The PDK used here is IHP SG13G2 with a modified .lib file: the timing, capacitance and power values were changed, while the .lef, .gds and wire RC files are unchanged. All results below are for the modified .lib, and differ from what the original PDK gives.

[src/rtl/pc_unit_if.sv]
// Fetch-stage PC unit bus: control requests and targets in, fetch address and RAS status out.
interface pc_unit_if #(
  parameter int WIDTH = 32
);
  logic             stall;
  logic             exception;
  logic             branch_taken;
  logic [WIDTH-1:0] branch_target;
  logic             jump;
  logic             call;
  logic             ret;
  logic [WIDTH-1:0] jump_target;
  logic [WIDTH-1:0] link_addr;
  logic [WIDTH-1:0] ret_fallback;
  logic [WIDTH-1:0] pc;
  logic [WIDTH-1:0] pc_next_seq;
  logic             valid;
  logic             flush;
  logic             ras_empty;
  logic             ras_full;

  modport master (
    output stall, exception, branch_taken, branch_target, jump, call, ret,
           jump_target, link_addr, ret_fallback,
    input  pc, pc_next_seq, valid, flush, ras_empty, ras_full
  );

  modport slave (
    input  stall, exception, branch_taken, branch_target, jump, call, ret,
           jump_target, link_addr, ret_fallback,
    output pc, pc_next_seq, valid, flush, ras_empty, ras_full
  );
endinterface

[src/rtl/pc_unit.sv]
// Program-counter unit: fixed-priority next-PC select with a circular return-address stack.
//
// state    | meaning
// ST_RESET | reset asserted or just released; pc = reset vector, valid = 0
// ST_BOOT  | single cycle after release; inputs ignored, pc held
// ST_RUN   | normal fetch; next-PC priority and RAS updates active
module pc_unit #(
  parameter int          WIDTH        = 32,
  parameter logic [31:0] RESET_VECTOR = 32'h0000_0000,
  parameter logic [31:0] EXC_VECTOR   = 32'h0000_0180,
  parameter int          INC          = 4,
  parameter int          RAS_DEPTH    = 4
) (
  input logic      clk,
  input logic      reset,
  pc_unit_if.slave bus
);
  localparam int PW = $clog2(RAS_DEPTH);
  localparam int CW = PW + 1;
  localparam logic [WIDTH-1:0] ALIGN    = ~WIDTH'(3);
  localparam logic [WIDTH-1:0] RST_PC   = WIDTH'(RESET_VECTOR) & ALIGN;
  localparam logic [WIDTH-1:0] EXC_PC   = WIDTH'(EXC_VECTOR) & ALIGN;
  localparam logic [CW-1:0]    FULL_CNT = CW'(RAS_DEPTH);

  typedef enum logic [1:0] {ST_RESET, ST_BOOT, ST_RUN} state_t;
  typedef enum logic [1:0] {RAS_NONE, RAS_PUSH, RAS_POP, RAS_SWAP} ras_op_t;

  state_t           state_q, state_d;
  ras_op_t          ras_op;
  logic [WIDTH-1:0] pc_q, pc_d;
  logic             valid_q;
  logic             flush_c;
  logic [PW-1:0]    ptr_q;
  logic [PW-1:0]    top_idx;
  logic [CW-1:0]    cnt_q;
  logic [WIDTH-1:0] ras_mem [RAS_DEPTH];
  logic             empty_c;
  logic             full_c;

  // ptr_q is the next free slot; once full it also points at the oldest entry
  assign top_idx = ptr_q - PW'(1);
  assign empty_c = (cnt_q == '0);
  assign full_c  = (cnt_q == FULL_CNT);

  always_comb begin
    state_d = state_q;
    pc_d    = pc_q;
    flush_c = 1'b0;
    ras_op  = RAS_NONE;
    case (state_q)
      ST_RESET: state_d = ST_BOOT;
      ST_BOOT:  state_d = ST_RUN;
      default: begin
        if (bus.exception) begin
          pc_d    = EXC_PC;
          flush_c = 1'b1;
        end else if (bus.branch_taken) begin
          pc_d    = bus.branch_target & ALIGN;
          flush_c = 1'b1;
        end else if (bus.stall) begin
          pc_d = pc_q;
        end else if (bus.ret) begin
          flush_c = 1'b1;
          pc_d    = (empty_c ? bus.ret_fallback : ras_mem[top_idx]) & ALIGN;
          if (bus.call)      ras_op = RAS_SWAP;
          else if (!empty_c) ras_op = RAS_POP;
        end else if (bus.call) begin
          flush_c = 1'b1;
          pc_d    = bus.jump_target & ALIGN;
          ras_op  = RAS_PUSH;
        end else if (bus.jump) begin
          flush_c = 1'b1;
          pc_d    = bus.jump_target & ALIGN;
        end else begin
          pc_d = pc_q + WIDTH'(INC);
        end
      end
    endcase
  end

  always_ff @(posedge clk or posedge reset) begin
    if (reset) begin
      state_q <= ST_RESET;
      pc_q    <= RST_PC;
      valid_q <= 1'b0;
      ptr_q   <= '0;
      cnt_q   <= '0;
      for (int i = 0; i < RAS_DEPTH; i++) ras_mem[i] <= '0;
    end else begin
      state_q <= state_d;
      pc_q    <= pc_d;
      valid_q <= (state_d == ST_RUN);
      case (ras_op)
        RAS_PUSH: begin
          ras_mem[ptr_q] <= bus.link_addr;
          ptr_q          <= ptr_q + PW'(1);
          if (!full_c) cnt_q <= cnt_q + CW'(1);
        end
        RAS_POP: begin
          ptr_q <= top_idx;
          cnt_q <= cnt_q - CW'(1);
        end
        RAS_SWAP: begin
          ras_mem[top_idx] <= bus.link_addr;
          if (empty_c) cnt_q <= CW'(1);
        end
        default: ;
      endcase
    end
  end

  assign bus.pc          = pc_q;
  assign bus.pc_next_seq = pc_q + WIDTH'(INC);
  assign bus.valid       = valid_q;
  assign bus.flush       = flush_c;
  assign bus.ras_empty   = empty_c;
  assign bus.ras_full    = full_c;
endmodule

[src/flat_wrapper.sv]
// flat-port wrapper written by rule: the top's interface ports become plain ports
module pc_unit_flat 
#(
  parameter int          WIDTH        = 32,
  parameter logic [31:0] RESET_VECTOR = 32'h0000_0000,
  parameter logic [31:0] EXC_VECTOR   = 32'h0000_0180,
  parameter int          INC          = 4,
  parameter int          RAS_DEPTH    = 4
)
  (clk, reset, bus_stall, bus_exception, bus_branch_taken, bus_branch_target, bus_jump, bus_call, bus_ret, bus_jump_target, bus_link_addr, bus_ret_fallback, bus_pc, bus_pc_next_seq, bus_valid, bus_flush, bus_ras_empty, bus_ras_full);
  pc_unit_if #(.WIDTH(WIDTH)) bus_i ();
  input logic clk;
  input logic reset;
  input wire logic [$bits(bus_i.stall)-1:0] bus_stall;
  input wire logic [$bits(bus_i.exception)-1:0] bus_exception;
  input wire logic [$bits(bus_i.branch_taken)-1:0] bus_branch_taken;
  input wire logic [$bits(bus_i.branch_target)-1:0] bus_branch_target;
  input wire logic [$bits(bus_i.jump)-1:0] bus_jump;
  input wire logic [$bits(bus_i.call)-1:0] bus_call;
  input wire logic [$bits(bus_i.ret)-1:0] bus_ret;
  input wire logic [$bits(bus_i.jump_target)-1:0] bus_jump_target;
  input wire logic [$bits(bus_i.link_addr)-1:0] bus_link_addr;
  input wire logic [$bits(bus_i.ret_fallback)-1:0] bus_ret_fallback;
  output wire logic [$bits(bus_i.pc)-1:0] bus_pc;
  output wire logic [$bits(bus_i.pc_next_seq)-1:0] bus_pc_next_seq;
  output wire logic [$bits(bus_i.valid)-1:0] bus_valid;
  output wire logic [$bits(bus_i.flush)-1:0] bus_flush;
  output wire logic [$bits(bus_i.ras_empty)-1:0] bus_ras_empty;
  output wire logic [$bits(bus_i.ras_full)-1:0] bus_ras_full;
  assign bus_i.stall = bus_stall;
  assign bus_i.exception = bus_exception;
  assign bus_i.branch_taken = bus_branch_taken;
  assign bus_i.branch_target = bus_branch_target;
  assign bus_i.jump = bus_jump;
  assign bus_i.call = bus_call;
  assign bus_i.ret = bus_ret;
  assign bus_i.jump_target = bus_jump_target;
  assign bus_i.link_addr = bus_link_addr;
  assign bus_i.ret_fallback = bus_ret_fallback;
  assign bus_pc = bus_i.pc;
  assign bus_pc_next_seq = bus_i.pc_next_seq;
  assign bus_valid = bus_i.valid;
  assign bus_flush = bus_i.flush;
  assign bus_ras_empty = bus_i.ras_empty;
  assign bus_ras_full = bus_i.ras_full;
  pc_unit #(.WIDTH(WIDTH), .RESET_VECTOR(RESET_VECTOR), .EXC_VECTOR(EXC_VECTOR), .INC(INC), .RAS_DEPTH(RAS_DEPTH)) u_core (.clk(clk), .reset(reset), .bus(bus_i));
endmodule
[config.mk]
export PLATFORM = ihp-sg13g2
export DESIGN_NAME = pc_unit_flat
export DESIGN_NICKNAME = d
export VERILOG_FILES = /design/src/rtl/pc_unit_if.sv /design/src/rtl/pc_unit.sv /design/src/flat_wrapper.sv
export SDC_FILE = /design/constraint.sdc
export NUM_CORES = 1
export LEC_CHECK = 0
export BUFFER_PORTS_ARGS = -buffer_cell sg13g2_buf_2
export CORE_ASPECT_RATIO = 1.2
export CORE_UTILIZATION = 30
export CTS_CLUSTER_DIAMETER = 200
export DETAILED_ROUTE_END_ITERATION = 7
export LIB_FILES = /design/modified/sg13g2_stdcell_typ_1p20V_25C.lib
export PLACE_DENSITY_LB_ADDON = 0.05
export SLEW_MARGIN = 20
export SYNTH_ARGS = -nofsm -noshare
export SYNTH_HDL_FRONTEND = slang
export SYNTH_SLANG_ARGS = --single-unit
export TNS_END_PERCENT = 50
[constraint.sdc]
create_clock -name clk -period 3.6 [get_ports clk]
set_input_delay 0.18 -clock clk [delete_from_list [all_inputs] [get_ports clk]]
set_output_delay 0.18 -clock clk [all_outputs]
set_load 0.01 [all_outputs]
[ihp-sg13g2_excerpts/config.mk]
# Some lines of ihp-sg13g2/config.mk
# A value set with ?= is a default, which the design's own settings replace.
export DONT_USE_CELLS += \
sg13g2_lgcp_1 \
sg13g2_sighold \
sg13g2_slgcp_1 \
sg13g2_dfrbp_2
export IO_PLACER_V ?= Metal2
export IO_PLACER_H ?= Metal3
export CORE_MARGIN ?= 17.5
export PLACE_DENSITY ?= 0.65
export MIN_ROUTING_LAYER    ?= Metal2
export MAX_ROUTING_LAYER    ?= Metal5
[ihp-sg13g2_excerpts/tech.lef]
# Some lines of ihp-sg13g2/lef/sg13g2_tech.lef
LAYER Metal2
  TYPE ROUTING ;
  DIRECTION VERTICAL ;
  PITCH 0.48 ;
  WIDTH 0.20 ;
END Metal2
LAYER Metal3
  TYPE ROUTING ;
  DIRECTION HORIZONTAL ;
  PITCH 0.42 ;
  WIDTH 0.20 ;
END Metal3
LAYER Metal4
  TYPE ROUTING ;
  DIRECTION VERTICAL ;
  PITCH 0.48 ;
  WIDTH 0.20 ;
END Metal4
LAYER Metal5
  TYPE ROUTING ;
  DIRECTION HORIZONTAL ;
  PITCH 0.42 ;
  WIDTH 0.20 ;
END Metal5
# Some lines of ihp-sg13g2/lef/sg13g2_stdcell.lef
SITE CoreSite
  CLASS CORE ;
  SIZE 0.48 BY 3.78 ;
END CoreSite
[ihp-sg13g2_excerpts/setRC.tcl]
# Some lines of ihp-sg13g2/setRC.tcl
# Resistance in kohm and capacitance in pF, per um of wire. Final timing uses extracted values instead.
set_layer_rc -layer Metal2 -resistance 2.53519E-03 -capacitance 1.69121E-04
set_layer_rc -layer Metal3 -resistance 1.54329E-03 -capacitance 1.82832E-04
set_layer_rc -layer Metal4 -resistance 6.31424E-04 -capacitance 1.66454E-04
set_layer_rc -layer Metal5 -resistance 6.84051E-04 -capacitance 8.57431E-05
set_wire_rc -signal -resistance 2.07259E-03 -capacitance 1.73072E-04
set_wire_rc -clock -resistance 2.48603E-03 -capacitance 1.44812E-04
[ihp-sg13g2_excerpts/modified/cells.lib]
/* Modified .lib (not the original IHP SG13G2 values) */
/* Excerpt of the modified library that the flow read. It holds, for a selection of cell families,
   the type with the most total area after synthesis of run 1. Some cells of the worst setup path
   after synthesis of run 1 are included. Some of that path's arcs have their delay table, with only
   the index points near the path's slews and loads. Where several tables fit an arc's edges, the
   slowest sets its delay; tables that set no delay on this path are left out. The other tables are
   samples, cut to their first index points. Other cells, attributes and tables are omitted. */
/* /design/modified/sg13g2_stdcell_typ_1p20V_25C.lib (modified) */
library (sg13g2_stdcell_typ_1p20V_25C) {
  delay_model : table_lookup;
  capacitive_load_unit (1,pf);
  leakage_power_unit : "1pW";
  time_unit : "1ns";
  voltage_unit : "1V";
  nom_voltage : 1.2;
  power_lut_template (POWER_7x7ds1) {
    variable_1 : input_transition_time;
    variable_2 : total_output_net_capacitance;
  }
  lu_table_template (TIMING_DELAY_7x7ds1) {
    variable_1 : input_net_transition;
    variable_2 : total_output_net_capacitance;
  }
  power_lut_template (passive_POWER_7x1ds1) {
    variable_1 : input_transition_time;
  }
  cell (sg13g2_a221oi_1) {
    area : 14.5152;
    cell_leakage_power : 80.5066;
    pin (Y) {
      direction : "output";
      function : "!((A1*A2)+(B1*B2)+C1)";
      max_capacitance : 0.3;
      timing () {
        related_pin : "A1";
        timing_sense : negative_unate;
        timing_type : combinational;
        when : "(A2 * !B1 * !B2 * !C1)";
        cell_fall (TIMING_DELAY_7x7ds1) {
          index_1 ("0.0966, 0.174, 0.3294");
          index_2 ("0.001, 0.0234");
          values ( \
            "0.118031, 0.261256", \
            "0.150821, 0.313228", \
            "0.198874, 0.397606" \
          );
        }
      }
      timing () {
        related_pin : "B1";
        timing_sense : negative_unate;
        timing_type : combinational;
        when : "(A1 * !A2 * B2 * !C1)";
        cell_rise (TIMING_DELAY_7x7ds1) {
          index_1 ("0.0186, 0.0966, 0.174");
          index_2 ("0.001, 0.0234, 0.039");
          values ( \
            "0.128838, 0.399913, 0.585612", \
            "0.164842, 0.440033, 0.626538", \
            "0.191141, 0.475088, 0.662062" \
          );
        }
      }
      internal_power () {
        related_pin : "C1";
        rise_power (POWER_7x7ds1) {
          index_1 ("0.0186, 0.0966, 0.174");
          index_2 ("0.001, 0.0234");
          values ( \
            "0.00356643, 0.00386545", \
            "0.00342931, 0.00363675", \
            "0.00355812, 0.00364148" \
          );
        }
      }
    }
    pin (A1) {
      direction : "input";
      capacitance : 0.00219525;
    }
    pin (A2) {
      direction : "input";
      capacitance : 0.00222183;
    }
    pin (B1) {
      direction : "input";
      capacitance : 0.00216415;
    }
    pin (B2) {
      direction : "input";
      capacitance : 0.00223524;
    }
    pin (C1) {
      direction : "input";
      capacitance : 0.00211337;
    }
  }
  cell (sg13g2_and2_1) {
    area : 9.072;
    cell_leakage_power : 90.8226;
    pin (X) {
      direction : "output";
      function : "(A*B)";
      max_capacitance : 0.3;
      timing () {
        related_pin : "A";
        timing_sense : positive_unate;
        timing_type : combinational;
        cell_rise (TIMING_DELAY_7x7ds1) {
          index_1 ("0.0186, 0.0966");
          index_2 ("0.001, 0.0234");
          values ( \
            "0.104087, 0.212079", \
            "0.154625, 0.264145" \
          );
        }
      }
    }
    pin (A) {
      direction : "input";
      capacitance : 0.00185607;
    }
    pin (B) {
      direction : "input";
      capacitance : 0.00185137;
    }
  }
  cell (sg13g2_buf_2) {
    area : 9.072;
    pin (X) {
      direction : "output";
      function : "A";
      max_capacitance : 0.6;
      timing () {
        related_pin : "A";
        timing_sense : positive_unate;
        timing_type : combinational;
        cell_rise (TIMING_DELAY_7x7ds1) {
          index_1 ("0.0186, 0.0966");
          index_2 ("0.001, 0.0468, 0.078");
          values ( \
            "0.0538256, 0.121154, 0.163168", \
            "0.0897681, 0.158134, 0.200102" \
          );
        }
      }
    }
    pin (A) {
      direction : "input";
      capacitance : 0.00222637;
    }
  }
  cell (sg13g2_buf_8) {
    area : 23.5872;
    cell_leakage_power : 346.345;
    pin (X) {
      direction : "output";
      function : "A";
      max_capacitance : 2.4;
      timing () {
        related_pin : "A";
        timing_sense : positive_unate;
        timing_type : combinational;
        cell_rise (TIMING_DELAY_7x7ds1) {
          index_1 ("0.0186, 0.0966");
          index_2 ("0.001, 0.1872");
          values ( \
            "0.0536356, 0.123563", \
            "0.0899314, 0.160987" \
          );
        }
      }
    }
    pin (A) {
      direction : "input";
      capacitance : 0.00728091;
    }
  }
  cell (sg13g2_dfrbpq_1) {
    area : 48.9888;
    cell_leakage_power : 454.359;
    pin (Q) {
      direction : "output";
      function : "IQ";
      max_capacitance : 0.3;
      timing () {
        related_pin : "CLK";
        timing_sense : non_unate;
        timing_type : rising_edge;
        cell_rise (TIMING_DELAY_7x7ds1) {
          index_1 ("0.0186, 0.0966, 0.174");
          index_2 ("0.001, 0.0234");
          values ( \
            "0.231342, 0.327903", \
            "0.286947, 0.384359", \
            "0.324937, 0.42217" \
          );
        }
      }
    }
    pin (CLK) {
      direction : "input";
      capacitance : 0.00290816;
      internal_power () {
        rise_power (passive_POWER_7x1ds1) {
          index_1 ("0.0186, 0.0966");
          values ( \
            "0.00695948, 0.00671611" \
          );
        }
      }
    }
    pin (D) {
      direction : "input";
      capacitance : 0.0014906;
    }
    pin (RESET_B) {
      direction : "input";
      capacitance : 0.00534099;
    }
    ff (IQ,IQN) {
      clear : "RESET_B'";
      clocked_on : "CLK";
      next_state : "D";
    }
  }
  cell (sg13g2_inv_1) {
    area : 5.4432;
    cell_leakage_power : 29.6115;
    pin (Y) {
      direction : "output";
      function : "!(A)";
      max_capacitance : 0.3;
      timing () {
        related_pin : "A";
        timing_sense : negative_unate;
        timing_type : combinational;
        cell_rise (TIMING_DELAY_7x7ds1) {
          index_1 ("0.0186, 0.0966, 0.174");
          index_2 ("0.001, 0.0234");
          values ( \
            "0.0215929, 0.0891417", \
            "0.0418251, 0.133748", \
            "0.0519323, 0.169082" \
          );
        }
      }
    }
    pin (A) {
      direction : "input";
      capacitance : 0.00237998;
    }
  }
  cell (sg13g2_mux2_1) {
    area : 18.144;
    cell_leakage_power : 123.169;
    pin (X) {
      direction : "output";
      function : "(!S*A0)+(S*A1)";
      max_capacitance : 0.3;
      timing () {
        related_pin : "A0";
        timing_sense : positive_unate;
        timing_type : combinational;
        cell_fall (TIMING_DELAY_7x7ds1) {
          index_1 ("0.0186, 0.0966, 0.174");
          index_2 ("0.001, 0.0234");
          values ( \
            "0.150637, 0.266005", \
            "0.199614, 0.316671", \
            "0.236718, 0.357291" \
          );
        }
      }
      internal_power () {
        related_pin : "S";
        rise_power (POWER_7x7ds1) {
          index_1 ("0.0186, 0.0966");
          index_2 ("0.001, 0.0234, 0.039");
          values ( \
            "0.00853216, 0.00888993, 0.00891578", \
            "0.0084463, 0.00878593, 0.00884082" \
          );
        }
      }
    }
    pin (A0) {
      direction : "input";
      capacitance : 0.002002;
    }
    pin (A1) {
      direction : "input";
      capacitance : 0.00207692;
    }
    pin (S) {
      direction : "input";
      capacitance : 0.00363622;
    }
  }
  cell (sg13g2_mux4_1) {
    area : 38.1024;
    pin (X) {
      direction : "output";
      function : "(A0*(!S0*!S1))+(A1*(S0*!S1))+(A2*(!S0*S1))+(A3*(S0*S1))";
      max_capacitance : 0.3;
      timing () {
        related_pin : "S0";
        timing_sense : negative_unate;
        timing_type : combinational;
        when : "(A2 * !A3 * S1)";
        cell_fall (TIMING_DELAY_7x7ds1) {
          index_1 ("0.0966, 0.174, 0.3294");
          index_2 ("0.001, 0.0234, 0.039");
          values ( \
            "0.363363, 0.488608, 0.551126", \
            "0.402512, 0.52762, 0.589459", \
            "0.460114, 0.584927, 0.646514" \
          );
        }
      }
    }
    pin (A0) {
      direction : "input";
      capacitance : 0.00200333;
    }
    pin (A1) {
      direction : "input";
      capacitance : 0.00198701;
    }
    pin (A2) {
      direction : "input";
      capacitance : 0.00200236;
    }
    pin (A3) {
      direction : "input";
      capacitance : 0.00204682;
    }
    pin (S0) {
      direction : "input";
      capacitance : 0.00593912;
    }
    pin (S1) {
      direction : "input";
      capacitance : 0.003613;
    }
  }
  cell (sg13g2_nand2_1) {
    area : 7.2576;
    cell_leakage_power : 51.1847;
    pin (Y) {
      direction : "output";
      function : "!(A*B)";
      max_capacitance : 0.3;
      timing () {
        related_pin : "A";
        timing_sense : negative_unate;
        timing_type : combinational;
        cell_rise (TIMING_DELAY_7x7ds1) {
          index_1 ("0.0186, 0.0966");
          index_2 ("0.001, 0.0234");
          values ( \
            "0.0240811, 0.0920719", \
            "0.0463279, 0.137284" \
          );
        }
      }
    }
    pin (A) {
      direction : "input";
      capacitance : 0.00239532;
    }
    pin (B) {
      direction : "input";
      capacitance : 0.00247184;
    }
  }
  cell (sg13g2_nor2_1) {
    area : 7.2576;
    cell_leakage_power : 48.0956;
    pin (Y) {
      direction : "output";
      function : "!(A+B)";
      max_capacitance : 0.3;
      timing () {
        related_pin : "A";
        timing_sense : negative_unate;
        timing_type : combinational;
        cell_rise (TIMING_DELAY_7x7ds1) {
          index_1 ("0.0186, 0.0966, 0.174");
          index_2 ("0.001, 0.0234");
          values ( \
            "0.0415284, 0.171188", \
            "0.0649545, 0.202", \
            "0.0776833, 0.228884" \
          );
        }
      }
    }
    pin (A) {
      direction : "input";
      capacitance : 0.00264539;
    }
    pin (B) {
      direction : "input";
      capacitance : 0.00253958;
    }
  }
  cell (sg13g2_o21ai_1) {
    area : 9.072;
    cell_leakage_power : 91.1808;
    pin (Y) {
      direction : "output";
      function : "!((A1+A2)*B1)";
      max_capacitance : 0.3;
      timing () {
        related_pin : "A1";
        timing_sense : negative_unate;
        timing_type : combinational;
        cell_rise (TIMING_DELAY_7x7ds1) {
          index_1 ("0.0186, 0.0966, 0.174");
          index_2 ("0.001, 0.0234");
          values ( \
            "0.0855571, 0.286243", \
            "0.122046, 0.327721", \
            "0.145772, 0.363219" \
          );
        }
      }
    }
    pin (A1) {
      direction : "input";
      capacitance : 0.00232637;
    }
    pin (A2) {
      direction : "input";
      capacitance : 0.00230501;
    }
    pin (B1) {
      direction : "input";
      capacitance : 0.00221464;
    }
  }
  cell (sg13g2_or4_1) {
    area : 14.5152;
    cell_leakage_power : 55.849;
    pin (X) {
      direction : "output";
      function : "(A+B+C+D)";
      max_capacitance : 0.3;
      timing () {
        related_pin : "A";
        timing_sense : positive_unate;
        timing_type : combinational;
        cell_rise (TIMING_DELAY_7x7ds1) {
          index_1 ("0.0186, 0.0966, 0.174");
          index_2 ("0.001, 0.0234, 0.039");
          values ( \
            "0.06755, 0.137191, 0.181376", \
            "0.11063, 0.180118, 0.224318", \
            "0.140399, 0.211122, 0.255161" \
          );
        }
      }
    }
    pin (A) {
      direction : "input";
      capacitance : 0.00217379;
    }
    pin (B) {
      direction : "input";
      capacitance : 0.00209761;
    }
    pin (C) {
      direction : "input";
      capacitance : 0.00207009;
    }
    pin (D) {
      direction : "input";
      capacitance : 0.00200112;
    }
  }
  cell (sg13g2_tielo) {
    area : 7.2576;
    cell_leakage_power : 37.6012;
    pin (L_LO) {
      direction : "output";
      function : "0";
    }
  }
  cell (sg13g2_xnor2_1) {
    area : 14.5152;
    cell_leakage_power : 126.599;
    pin (Y) {
      direction : "output";
      function : "!(A^B)";
      max_capacitance : 0.3;
      timing () {
        related_pin : "A";
        timing_sense : non_unate;
        timing_type : combinational;
        cell_rise (TIMING_DELAY_7x7ds1) {
          index_1 ("0.0186, 0.0966");
          index_2 ("0.001, 0.0234");
          values ( \
            "0.0620116, 0.212513", \
            "0.0934091, 0.249185" \
          );
        }
      }
    }
    pin (A) {
      direction : "input";
      capacitance : 0.00489096;
    }
    pin (B) {
      direction : "input";
      capacitance : 0.00442683;
    }
  }
}
(results with the modified .lib)
# Yosys cells after proc, flatten, opt, wreduce, memory -nomap -nowiden

Index checks and enable logic that the tools add are counted.

$lt $le $gt $ge: 4
$add $sub $neg: 5
Reduce and logical (&&, ||, !) cells: 10
Eq/ne operators: 9
Bitwise gates (word level): 3
Multiplexer cells: 37

Operator list:

| kind                                                                         | number |
|---|---|
| 32-bit 2-to-1 mux                                                            | 11 |
| 128-bit bitwise mux                                                          | 2 |
| 128-bit case mux with 2 select lines                                         | 1 |
| 32-bit demux with 2-bit select                                               | 2 |
| 32-bit binary-select mux with 2-bit select                                   | 1 |
| 32-bit by 3-bit adder with 32-bit output, second input constant              | 1 |
| 2-bit 2-to-1 mux                                                             | 7 |
| 3-bit case mux with 3 select lines                                           | 1 |
| 1-bit 2-to-1 mux                                                             | 8 |
| 2-bit case mux with 2 select lines                                           | 2 |
| 2-bit equality test, second input constant                                   | 3 |
| 3-bit >= comparator, second input constant                                   | 2 |
| 3-bit by 1-bit less-than comparator with 1-bit output, second input constant | 2 |
| 3-bit 2-to-1 mux                                                             | 2 |
| 2-bit inverter with 3-bit output                                             | 2 |
| 2-bit by 1-bit equality test with 1-bit output, second input constant        | 2 |
| 2-bit nonzero test                                                           | 2 |
| 3-bit by 1-bit adder with 3-bit output, second input constant                | 1 |
| 3-bit equality test, second input constant                                   | 1 |
| 3-bit logical NOT                                                            | 1 |
| 3-bit by 1-bit inequality test with 1-bit output, second input constant      | 1 |
| 3-bit AND reduction                                                          | 1 |
| 3-bit nonzero test                                                           | 1 |
| 3-bit by 1-bit subtractor with 3-bit output, second input constant           | 1 |
| 9 further kinds                                                              | 10 |

Bits of input ports: 136
Logic and storage cells: 77
Register bits after elaboration: 168

# Depth between registers and ports, before layout

Gate-level depths: netlist of run 1.

Depth in word-level cells: 11
Mapped depth: 9
Mapped depth without buffers: 5

# Worst setup path after synthesis of run 1

No wires, ideal clock.

Kind: reg2reg
Start point: register u_core.ptr_q[0]
End point: register u_core.pc_q[14], in the netlist u_core.bus.pc[14]
Slack: 2.004 ns
Data required time: 3.381 ns
Path buffers: 2
Data arrival time: 1.377 ns
Stages on the path, launching flop included: 7
Setup time: 0.219 ns
Cell sequence: dfrbpq_1 buf_8 buf_2 mux4_1 mux2_1 a221oi_1 a221oi_1

Word-level cells in the longest chain between the ends: 10

RTL lines:

| what                                                   | line           | source |
|---|---|---|
| from (decl)                                            | pc_unit.sv:33  | `logic [PW-1:0] ptr_q;` |
| from (signal assigned)                                 | pc_unit.sv:96  | `ptr_q <= ptr_q + PW'(1);` |
| from (signal assigned)                                 | pc_unit.sv:100 | `ptr_q <= top_idx;` |
| 2-bit by 1-bit subtractor with 2-bit output            | pc_unit.sv:41  | `assign top_idx = ptr_q - PW'(1);` |
| 2-bit inverter with 3-bit output (not written as such) | pc_unit.sv:64  | `pc_d = (empty_c ? bus.ret_fallback : ras_mem[top_idx]) & ALIGN;` |
| 32-bit binary-select mux with 2-bit select             | pc_unit.sv:64  |  |
| 32-bit 2-to-1 mux (not written as such) (2 in a row)   | pc_unit.sv:64  |  |
| 32-bit 2-to-1 mux                                      | pc_unit.sv:64  |  |
| 32-bit 2-to-1 mux                                      | pc_unit.sv:62  | `end else if (bus.ret) begin` |
| 32-bit 2-to-1 mux                                      | pc_unit.sv:60  | `end else if (bus.stall) begin` |
| 32-bit 2-to-1 mux                                      | pc_unit.sv:57  | `end else if (bus.branch_taken) begin` |
| 32-bit 2-to-1 mux                                      | pc_unit.sv:54  | `if (bus.exception) begin` |
| to (signal assigned)                                   | pc_unit.sv:91  | `pc_q <= pc_d;` |
| to (decl)                                              | pc_unit.sv:30  | `logic [WIDTH-1:0] pc_q, pc_d;` |

No other way between the ends. The select of a mux whose other input is x is not followed.
A chain may end at the register's enable or synchronous reset.

# Worst setup path in the final report of run 1

Start point: register u_core.pc_q[3], in the netlist u_core.bus.pc[3]
End point: output bus_pc_next_seq[26]

Word-level cells in the longest chain between the ends: 1

RTL lines:

| what                                     | line               | source |
|---|---|---|
| 32-bit by 3-bit adder with 32-bit output | pc_unit.sv:113     | `assign bus.pc_next_seq = pc_q + WIDTH'(INC);` |
| to (decl)                                | flat_wrapper.sv:25 | `output wire logic [$bits(bus_i.pc_next_seq)-1:0] bus_pc_next_seq;` |

No other way between the ends.

# The excerpt's cells in the synthesized netlist of run 1

Instances and area:

| library cell                  | number | area (um^2) |
|---|---|---|
| dfrbpq_1                      | 158    | 7740.2 |
| mux2_1                        | 152    | 2757.9 |
| mux4_1                        | 30     | 1143.1 |
| a221oi_1                      | 38     | 551.6 |
| o21ai_1                       | 41     | 372.0 |
| xnor2_1                       | 24     | 348.4 |
| buf_8                         | 12     | 283.0 |
| nand2_1                       | 37     | 268.5 |
| buf_2                         | 26     | 235.9 |
| nor2_1                        | 28     | 203.2 |
| inv_1                         | 30     | 163.3 |
| and2_1                        | 11     | 99.8 |
| or4_1                         | 6      | 87.1 |
| tielo                         | 1      | 7.3 |
| types not in the excerpt (21) | 211    | 2162.5 |
| total                         | 805    | 16423.7 |

# Cell delays on the worst setup path before layout of run 1

No wires, ideal clock.

Kind: reg2reg
Launch clock arrival: 0.0000 ns

Arcs:

| library cell | arc    | transitions | slew at the input (ns) | load capacitance (pF) | arc delay (ns) | arrival at the output (ns) |
|---|---|---|---|---|---|---|
| dfrbpq_1     | CLK->Q | rise->rise  | 0.0000                 | 0.0074                | 0.2456         | 0.2456 |
| buf_8        | A->X   | rise->rise  | 0.0618                 | 0.0592                | 0.0958         | 0.3414 |
| buf_2        | A->X   | rise->rise  | 0.0423                 | 0.0708                | 0.1647         | 0.5061 |
| mux4_1       | S0->X  | rise->fall  | 0.1465                 | 0.0020                | 0.3940         | 0.9001 |
| mux2_1       | A0->X  | fall->fall  | 0.0568                 | 0.0022                | 0.1807         | 1.0808 |
| a221oi_1     | B1->Y  | fall->rise  | 0.0521                 | 0.0022                | 0.1586         | 1.2394 |
| a221oi_1     | A1->Y  | rise->fall  | 0.1343                 | 0.0015                | 0.1374         | 1.3768 |

Data arrival time: 1.3768 ns
Data required time: 3.3806 ns
Slack: 2.0037 ns

(results with the modified .lib)
==> qor.txt, run 1 <==
Status: complete, but fails checks
Failing checks: max-fanout violations
Highest-count cells in the layout ignoring fill and taps: 195 x buf_2, 158 x dfrbpq_1, 152 x mux2_1, 96 x buf_1, 41 x o21ai_1
Core ar.: 54,000 um^2
Hold_ws: 0.0800 ns
Mapped Cells: 805
RSZ-0062 raised after global routing: no
Vias per cell: 6.56
Worst path max stage delay: 0.48 ns
Vias in the first global route: 7,920
Metal3 wire length: 20,800 um
CTS tree: done
Actual slew at the worst max-slew pin: 0.563 ns
Metal4 WL post-DR: 1010 um
GPL Wtd Cong: 0.472
# rows: 67
Startpoint types: flip-flop
N_diodes: 0
Layout cell share with drive strength beyond 1: 23.7%
Area delta synth->final: 18.8%
Pwr dens: 266 nW/um^2
Wl on Metal2: 20,800 um
Most common cell after layout, fill and taps aside: buf_2
Pin count of the biggest net entering global routing: 17
Clk slew on worst S/H paths: 0.03 ns
H-tree level count: 5
CTS Sinks: 158
Hold Path Class: in2reg
Max Cap Viol: 0
Initial antenna violation count: 0
Nets: 1,202
FF+latch area: 7740 um^2
Leak: 1470 nW
DR iter-0 viols: 318
Synth warn: 1
Max FO, Critical Path: 8
Dpl hpwl: 34,100 um
Relative slew margins: 77.6%
Starting Density: 30.4%
Crit path arrival time: 2.28 ns
Period minus WS final: 2.46 ns
Max-fanout violation count: 1
GRT overflow: 0
Setup violators final: 0
Setup TNS Final: 0 ns
Required time worst endpoint: 3.42 ns
Hold Violations, Final: 0
Global-route wire length before repair: 62,200 um
Final wirelength: 42,600 um
CP max stage cell: nor4_1
Number of fill cells: 3,458
Max-slew violation count: 0
Vias: 6,995
Clock latency on the worst-skew pair: 0.34 ns
Top_reg_cell synth: dfrbpq_1
Die X-Extent: 249 um
Post-synthesis register bit count: 158
Synth cell types: 35
Bufs on Longest Clock Path: 3
Drt wl/cell: 39.9 um
Pre-Repair DR Iteration Count: 4
Num CTS Buffers: 49
Critical path, cell by cell: nand4_1 -> nor4_1 -> buf_2 -> buf_2 -> nand4_1 -> xnor2_1 -> buf_2
Synth Area per Inst: 20.4 um^2
N_taps: 0
Delay-heaviest family, CP: simple AND/OR/NAND/NOR gates
Seq/Total Area, Yosys: 47.1%
CP Class: reg2out
Period Utilization, post-route: 68.2%
# DRC: 0
Cts-stage hold buffer count: 0
Cts repair resizes: 0
Footprint of the multi-input gates: 7580 um^2
Final ANT Viol Nets: 0
Crit path buf inv count: 3
Achievable frequency: 407 MHz
Critical Path Sink Type: output port
CP dominant cell by count: buf_2
Worst vdd ir: 2.04 mV
Chip height: 291 um
Root Buffer: buf_8
Global-route usage over all layers: 7.74%
Synth Cell Area: 16,400 um^2
Number of setup buffers added after CTS: 0
I/O Buffers: 191
Die footprint: 72,400 um^2
Worst Skew: 0.00788 ns
I/O pin total: 204
[per-layer routing]
metal,up-vias,share of wire (%),global-route usage [%]
Metal1,3621,-,-
Metal2,3293,49,17.7
Metal3,81,49,13.5
Metal4,0,2.4,0.101
Metal5,-,0,0
[synthesized netlist by cell type, types with 22 or more instances]
cell type  instances  area share [%]
dfrbpq_1         158              47
mux2_1           152              17
nor2_1            28             1.2
nand2_1           37             1.6
a21oi_1           23             1.3
xnor2_1           24             2.1
nand3_1           22             1.2
o21ai_1           41             2.3
inv_1             30            0.99
mux4_1            30             7.0
buf_2             26             1.4
a221oi_1          38             3.4
buf_1             35             1.5
[logic make-up (layout without fill, tap and decap cells)]
kind of cell / count (synthesis) / after routing / share of synthesized area (%)
compound gates: 120 / 120 / 8.21
xor+xnor: 29 / 29 / 2.56
other cells: 1 / 4 / 0.0442
mux: 182 / 182 / 23.8
flops: 158 / 158 / 47.1
buf+inv: 114 / 372 / 6.67
simple gates: 201 / 201 / 11.6
[registers in the layout, indices dropped and copies added, names as in the netlist]
name / count
u_core.bus.pc: 30
u_core.bus.valid: 1
u_core.cnt_q: 3
u_core.ptr_q: 2
u_core.ras_mem: 120
u_core.state_q: 2
[area by class of cell]
class	instances	share of cell area, %
sequential	158	39.7
multi-input combinational	532	38.8
timing repair buffer	291	12.6
clock buffer	51	7.86
inverter	30	0.846
tie	4	0.149
[worst min-delay path, cell delays in order]
cell and delay (ns):
buf_2 0.05, inv_1 0.03, a221oi_1 0.09
[final timing paths]
path | startpoint | end | slack [ns] | cells after the start
min | bus_branch_target[7] | u_core.bus.pc[7]$_DFFE_PP0P_ | 0.08 | 3
max reg2reg | u_core.state_q[1]$_DFF_PP0_ | u_core.ras_mem[105]$_DFFE_PP0P_ | 1.30 | 7
min in group asynchronous | reset | u_core.ras_mem[18]$_DFFE_PP0P_ | 0.32 | 3
min reg2reg | u_core.state_q[0]$_DFF_PP0_ | u_core.state_q[0]$_DFF_PP0_ | 0.41 | 1
max in group asynchronous | reset | u_core.bus.pc[28]$_DFFE_PP0P_ | 2.48 | 6
max | u_core.bus.pc[3]$_DFFE_PP0P_ | bus_pc_next_seq[26] | 1.14 | 7
[report_power, final]
group / switching [W] / internal [W]
sequential: 0.000212 / 0.00207
combinational: 0.000583 / 0.000909
clock: 0.000583 / 0.000841
[stage by stage]
stage          worst slack, ns  cells  cell area, um^2  total power (W)  utilization, %
2_1_floorplan             1.48    808            16400          0.00338               -
3_3_place_gp              1.22   1015            18000          0.00383            33.3
3_5_place_dp              1.23   1015            18000          0.00383            33.3
4_1_cts                  0.965   1066            19500          0.00528            36.2
5_1_grt                  0.715   1066            19500          0.00554            36.2
6_report                  1.14   1066            19500          0.00520            36.2
Note: power is estimated with default switching activity, not from simulation.
==> run 2, diff against run 1 <==
- ABC_AREA: default -> 1
- clock period: 3.6 -> 2.3 ns (I/O delays scaled with it)
(results with the modified .lib)
==> run 2 against run 1 <==
Against the previous run: the run ends with max-fanout violations, negative setup slack unresolved; synthesized cell count grew 29%; die area shrank 5.8%; first-iteration DRC count grew 1.6%; clock skew shrank 0.0020 ns; sequential power grew 57%; combinational power grew 30%; wire length grew 3.4%; clock power grew 56%; synthesized area shrank 6.6%; largest power group unchanged; highest routed layer is now Metal5.
==> qor.txt, run 2 <==
Post-synthesis register bit count: 158
Crit path buf inv count: 9
Max-slew violation count: 0
Vias in the first global route: 8,919
Final ANT Viol Nets: 0
Highest-count cells in the layout ignoring fill and taps: 207 x nand2_1, 202 x buf_2, 187 x o21ai_1, 157 x dfrbpq_1, 155 x buf_1
I/O Buffers: 191
N_diodes: 0
Actual slew at the worst max-slew pin: 0.411 ns
GPL Wtd Cong: 0.463
Chip height: 283 um
CP dominant cell by count: buf_1
Final setup margin: -0.135 ns
Pre-Repair DR Iteration Count: 4
Bufs on Longest Clock Path: 3
H-tree level count: 5
Area leader, netlist: dfrbpq_1
Pin count of the biggest net entering global routing: 17
Achievable frequency: 411 MHz
Num CTS Buffers: 49
Starting Density: 30.3%
Critical path, cell by cell: inv_2 -> nor3_2 -> nand4_1 -> buf_2 -> nor3_2 -> nand4_1 -> buf_2 -> nor3_2 -> nand3_1 -> nor3_2 -> nand3_1 -> o21ai_1 -> buf_1 -> buf_1 -> buf_1 -> buf_1 -> buf_1 -> buf_1 -> nand3_1 -> nand2_1 -> nand2_1 -> nand2_1
Startpoint types: flip-flop
Nets: 1,510
Drt wl/cell: 32.0 um
Top_reg_cell synth: dfrbpq_1
Worst path max stage delay: 0.28 ns
Metal4 WL post-DR: 374 um
Die X-Extent: 241 um
Relative slew margins: 83.6%
Synth area leaders: dfrbpq_1 50%, o21ai_1 11%, nand2_1 9.8%
Clk slew on worst S/H paths: 0.03 ns
Largest register FFs: 120
DR iter-0 viols: 323
# DRC: 0
Synth Area per Inst: 14.8 um^2
Period minus WS final: 2.44 ns
CTS Sinks: 158
Delay-heaviest family, CP: simple AND/OR/NAND/NOR gates
Setup violators final: 5
Max FO, Critical Path: 3
RSZ-0062 raised after global routing: yes
Vias: 8,206
Vias per cell: 5.97
Max-fanout violation count: 1
Global-route usage over all layers: 8.49%
Critical Path Sink Type: flip-flop
Global-route wire length before repair: 64,900 um
CTS tree: done
GRT overflow: 0
Initial antenna violation count: 0
N_taps: 0
Die footprint: 68,200 um^2
Synth cell count leaders: 208 x nand2_1, 187 x o21ai_1, 158 x dfrbpq_1
Hold Path Class: in2reg
Most common cell after layout, fill and taps aside: nand2_1
Synth Cell Area: 15,300 um^2
Max Cap Viol: 0
Required time worst endpoint: 2.46 ns
Pwr dens: 403 nW/um^2
Clock latency on the worst-skew pair: 0.34 ns
Top reg by flops: u_core.ras_mem
Crit path arrival time: 2.59 ns
Footprint of the multi-input gates: 6410 um^2
Core ar.: 50,600 um^2
Area delta synth->final: 25.4%
CP Class: reg2reg
Layout cell share with drive strength beyond 1: 20.5%
Synth warn: 1
Period Utilization, post-route: 106%
Final core utilization: 38.0%
Status: complete, but fails checks
Leak: 1330 nW
Number of fill cells: 3,404
Top-count cell post-synth: nand2_1
Mapped Cells: 1,038
Wl on Metal2: 21,900 um
CP max stage cell: dfrbpq_2
Top Layer Used: Metal5
Failing checks: max-fanout violations, negative setup slack
Synth cell types: 30
Seq/Total Area, Yosys: 50.5%
I/O pin total: 204
# rows: 65
Metal3 wire length: 21,700 um
Hold Violations, Final: 0
Root Buffer: buf_8
Dpl hpwl: 35,400 um
Final wirelength: 44,000 um
Worst Skew: 0.00587 ns
Setup TNS Final: -0.467 ns
Yosys top cell area share: 50.5%
Worst vdd ir: 10.6 mV
FF+latch area: 7740 um^2
==> run 2: power breakdown <==
group          switching, W  internal (W)
Combinational       0.00132      0.000624
Sequential         0.000325       0.00326
Clock              0.000909       0.00132
==> run 2: metrics by stage <==
| step | instances | worst slack [ns] | area, um^2 | total power [W] | hold WS (ns) |
|---|---|---|---|---|---|
| after floorplan | 1041 | 0.148 | 15400 | 0.00459 | 0.290 |
| after global placement | 1300 | 0.161 | 17500 | 0.00554 | 0.382 |
| after detailed placement | 1300 | 0.110 | 17500 | 0.00555 | 0.379 |
| after CTS | 1376 | -0.0933 | 19200 | 0.00783 | 0.00702 |
| after global routing | 1374 | -0.322 | 19200 | 0.00833 | 0.0148 |
| final | 1374 | -0.135 | 19200 | 0.00775 | 0.0344 |
==> run 2: area by class of cell <==
type,instances,share of cell area (%)
Sequential cell,158,40.3
Multi-Input combinational cell,706,33.3
Timing Repair Buffer,358,15.5
Clock buffer,51,7.97
Inverter,97,2.78
Tie cell,4,0.151
==> run 2: path summary, 6_finish.rpt <==
kind / startpoint / end / slack, ns / depth (start not counted)
hold / removal: bus_branch_target[9] / u_core.bus.pc[9]$_DFFE_PP0P_ / 0.03 / 3
max in group asynchronous: reset / u_core.ras_mem[23]$_DFFE_PP0P_ / 1.41 / 6
hold reg to reg: u_core.state_q[0]$_DFF_PP0_ / u_core.bus.valid$_DFF_PP0_ / 0.40 / 1
min in group asynchronous: reset / u_core.ras_mem[117]$_DFFE_PP0P_ / 0.16 / 2
setup / recovery: u_core.bus.pc[4]$_DFFE_PP0P_ / u_core.bus.pc[29]$_DFFE_PP0P_ / -0.14 / 22
setup reg to reg: u_core.bus.pc[4]$_DFFE_PP0P_ / u_core.bus.pc[29]$_DFFE_PP0P_ / -0.14 / 22
==> run 2: what timing repair did <==
action	4_1_cts	5_1_grt
resized for setup	2	6
setup buffers	25	5
setup endpoints to repair	6	11
hold buffers	0	0
pin swaps	6	5
==> run 2: cell families (layout without fill, tap and decap cells) <==
group / after synthesis / in the layout / synth area share (%)
AO/OA/AOI/OAI: 284 / 284 / 18.0
XOR/XNOR: 22 / 22 / 2.08
buffers and inverters: 173 / 506 / 7.76
flip-flops: 158 / 158 / 50.5
other: 1 / 4 / 0.0473
AND/OR/NAND/NOR: 400 / 400 / 21.7
==> run 2: worst reg2reg max path, delay by kind of cell (launching register included) <==
kind	cells	stage delay, ns
AO/OA/AOI/OAI	1	0.18
buffers and inverters	9	0.70
flip-flops	1	0.28
AND/OR/NAND/NOR	12	1.11
==> run 2: layer usage <==
| layer | up-vias | global-route usage (%) |
|---|---|---|
| Metal5 | - | 0 |
| Metal1 | 4268 | - |
| Metal3 | 77 | 14.9 |
| Metal2 | 3857 | 19.4 |
| Metal4 | 4 | 0 |
==> run 3, diff against run 2 <==
- CAP_MARGIN: default -> 20
- SKIP_LAST_GASP: default -> 1
(results with the modified .lib)
==> run 3 against run 2 <==
Against the previous run: the flow still finishes with violations (max-fanout violations, negative setup slack); largest power group unchanged; first-iteration DRC count up 2.8%; count of clock-buffer cells in the layout unchanged; critical path type unchanged; register-to-register slack about the same; clock power about the same; total power about the same; worst hold slack better by 0.0019 ns; cell count unchanged; non-clock buffer count unchanged; combinational power about the same; via count about the same; critical endpoint unchanged; die area unchanged.
==> qor.txt, run 3 (synthesis gave the netlist of run 2 again) <==
Clock latency on the worst-skew pair: 0.34 ns
Max-fanout violation count: 1
# DRC: 0
Pre-Repair DR Iteration Count: 6
I/O pin total: 204
Root Buffer: buf_8
CTS Sinks: 158
Global-route wire length before repair: 64,900 um
N_diodes: 0
Actual slew at the worst max-slew pin: 0.408 ns
Vias per cell: 5.97
Vias: 8,209
Worst Skew: 0.00468 ns
CTS tree: done
Num CTS Buffers: 49
Cell area after layout: 19,200 um^2
Chip height: 283 um
Global-route usage over all layers: 8.49%
CP Class: reg2reg
Drt wl/cell: 32.1 um
Final setup margin: -0.126 ns
Hold Path Class: in2reg
Cell Area, Placed: 17,500 um^2
Most common cell after layout, fill and taps aside: nand2_1
Relative slew margins: 83.7%
GRT overflow: 0
Starting Density: 30.3%
Status: complete, but fails checks
Max FO, Critical Path: 3
Clk slew on worst S/H paths: 0.03 ns
GPL Wtd Cong: 0.463
RSZ-0062 raised after global routing: yes
Setup TNS Final: -0.429 ns
Top reg by flops: u_core.ras_mem
# rows: 65
Initial antenna violation count: 0
Highest-count cells in the layout ignoring fill and taps: 208 x nand2_1, 201 x buf_2, 187 x o21ai_1, 157 x buf_1, 157 x dfrbpq_1
Hold_ws: 0.0363 ns
Achievable frequency: 412 MHz
Pin count of the biggest net entering global routing: 17
N_taps: 0
Max Cap Viol: 0
Nets: 1,510
Largest register FFs: 120
Period Utilization, post-route: 105%
Die footprint: 68,200 um^2
H-tree level count: 5
Pwr dens: 403 nW/um^2
Setup violators final: 6
Area delta synth->final: 25.2%
I/O Buffers: 191
Worst vdd ir: 10.5 mV
Critical Path Sink Type: flip-flop
Final wirelength: 44,100 um
Dpl hpwl: 35,400 um
Layout cell share with drive strength beyond 1: 20.1%
Leak: 1330 nW
Worst Hold Depth: 3
Vias in the first global route: 8,919
Bufs on Longest Clock Path: 3
DR iter-0 viols: 332
Final ANT Viol Nets: 0
Required time worst endpoint: 2.46 ns
Core ar.: 50,600 um^2
Crit path arrival time: 2.59 ns
Max-slew violation count: 0
Worst Reg-to-Reg Cells: 22
Die X-Extent: 241 um
Pre-CTS WS: 0.110 ns
Failing checks: max-fanout violations, negative setup slack
Startpoint types: flip-flop
Number of fill cells: 3,410
Hold Violations, Final: 0
Period minus WS final: 2.43 ns
==> run 3: changes by cell type in the layout (fill, tap and decap cells not counted) <==
cell,change
nor2b_2,-2
nor2b_1,+2
buf_8,-1
buf_1,+2
nand2_1,+1
nand2_2,-1
buf_2,-1
==> run 3: layout make-up <==
| cell class | count | area, um^2 | share of cell area (%) |
|---|---|---|---|
| Clock buffer | 51 | 1530 | 7.99 |
| Inverter | 97 | 535 | 2.79 |
| Multi-Input combinational cell | 706 | 6400 | 33.3 |
| Sequential cell | 158 | 7740 | 40.3 |
| Tie cell | 4 | 29.0 | 0.151 |
| Timing Repair Buffer | 358 | 2960 | 15.4 |
==> run 3: power by group <==
group	total [W]	internal [W]	switching, W
sequential	0.00358	0.00326	0.000324
combinational	0.00194	0.000620	0.00132
clock	0.00223	0.00132	0.000912
total	0.00775	0.00519	0.00255
==> run 3: path summary, 6_finish.rpt <==
kind	from	endpoint	slack [ns]
worst max-delay path	u_core.bus.pc[4]$_DFFE_PP0P_	u_core.bus.pc[29]$_DFFE_PP0P_	-0.13
worst min-delay path	bus_branch_target[9]	u_core.bus.pc[9]$_DFFE_PP0P_	0.04
worst max register to register	u_core.bus.pc[4]$_DFFE_PP0P_	u_core.bus.pc[29]$_DFFE_PP0P_	-0.13
worst min register to register	u_core.state_q[0]$_DFF_PP0_	u_core.bus.valid$_DFF_PP0_	0.40
max in group asynchronous	reset	u_core.ras_mem[23]$_DFFE_PP0P_	1.40
min in group asynchronous	reset	u_core.ras_mem[120]$_DFFE_PP0P_	0.17
==> run 3: routing by layer <==
metal	wire, um	track usage [%]
Metal4	293	0
Metal2	22100	19.4
Metal3	21700	14.9
Metal5	21	0
==> run 3: repair_timing <==
item,CTS,global route
cloned,0,0
hold buffers,0,0
resized for setup,2,0
pin swaps,6,5
setup buffers,25,5
endpoints found under the setup margin,6,11
==> run 3: worst max-delay path: stages (launching register included) <==
cell	delay (ns)
dfrbpq_2	0.28
inv_2	0.05
nor3_2	0.11
nand4_1	0.12
buf_2	0.11
nor3_2	0.08
nand4_1	0.10
buf_2	0.11
nor3_2	0.09
nand3_1	0.14
nor3_2	0.11
nand3_1	0.14
o21ai_1	0.18
buf_1	0.11
buf_1	0.07
buf_1	0.06
buf_1	0.06
buf_1	0.06
buf_1	0.06
nand3_1	0.07
nand2_1	0.05
nand2_1	0.05
nand2_1	0.04
==> run 3: through the flow <==
stage	cells	power, W	utilization, %
CTS	1376	0.00783	38.0
global route	1374	0.00833	37.9
finish	1374	0.00775	37.9
floorplan	1041	0.00459	-
detailed placement	1300	0.00555	34.6
global placement	1300	0.00554	34.6
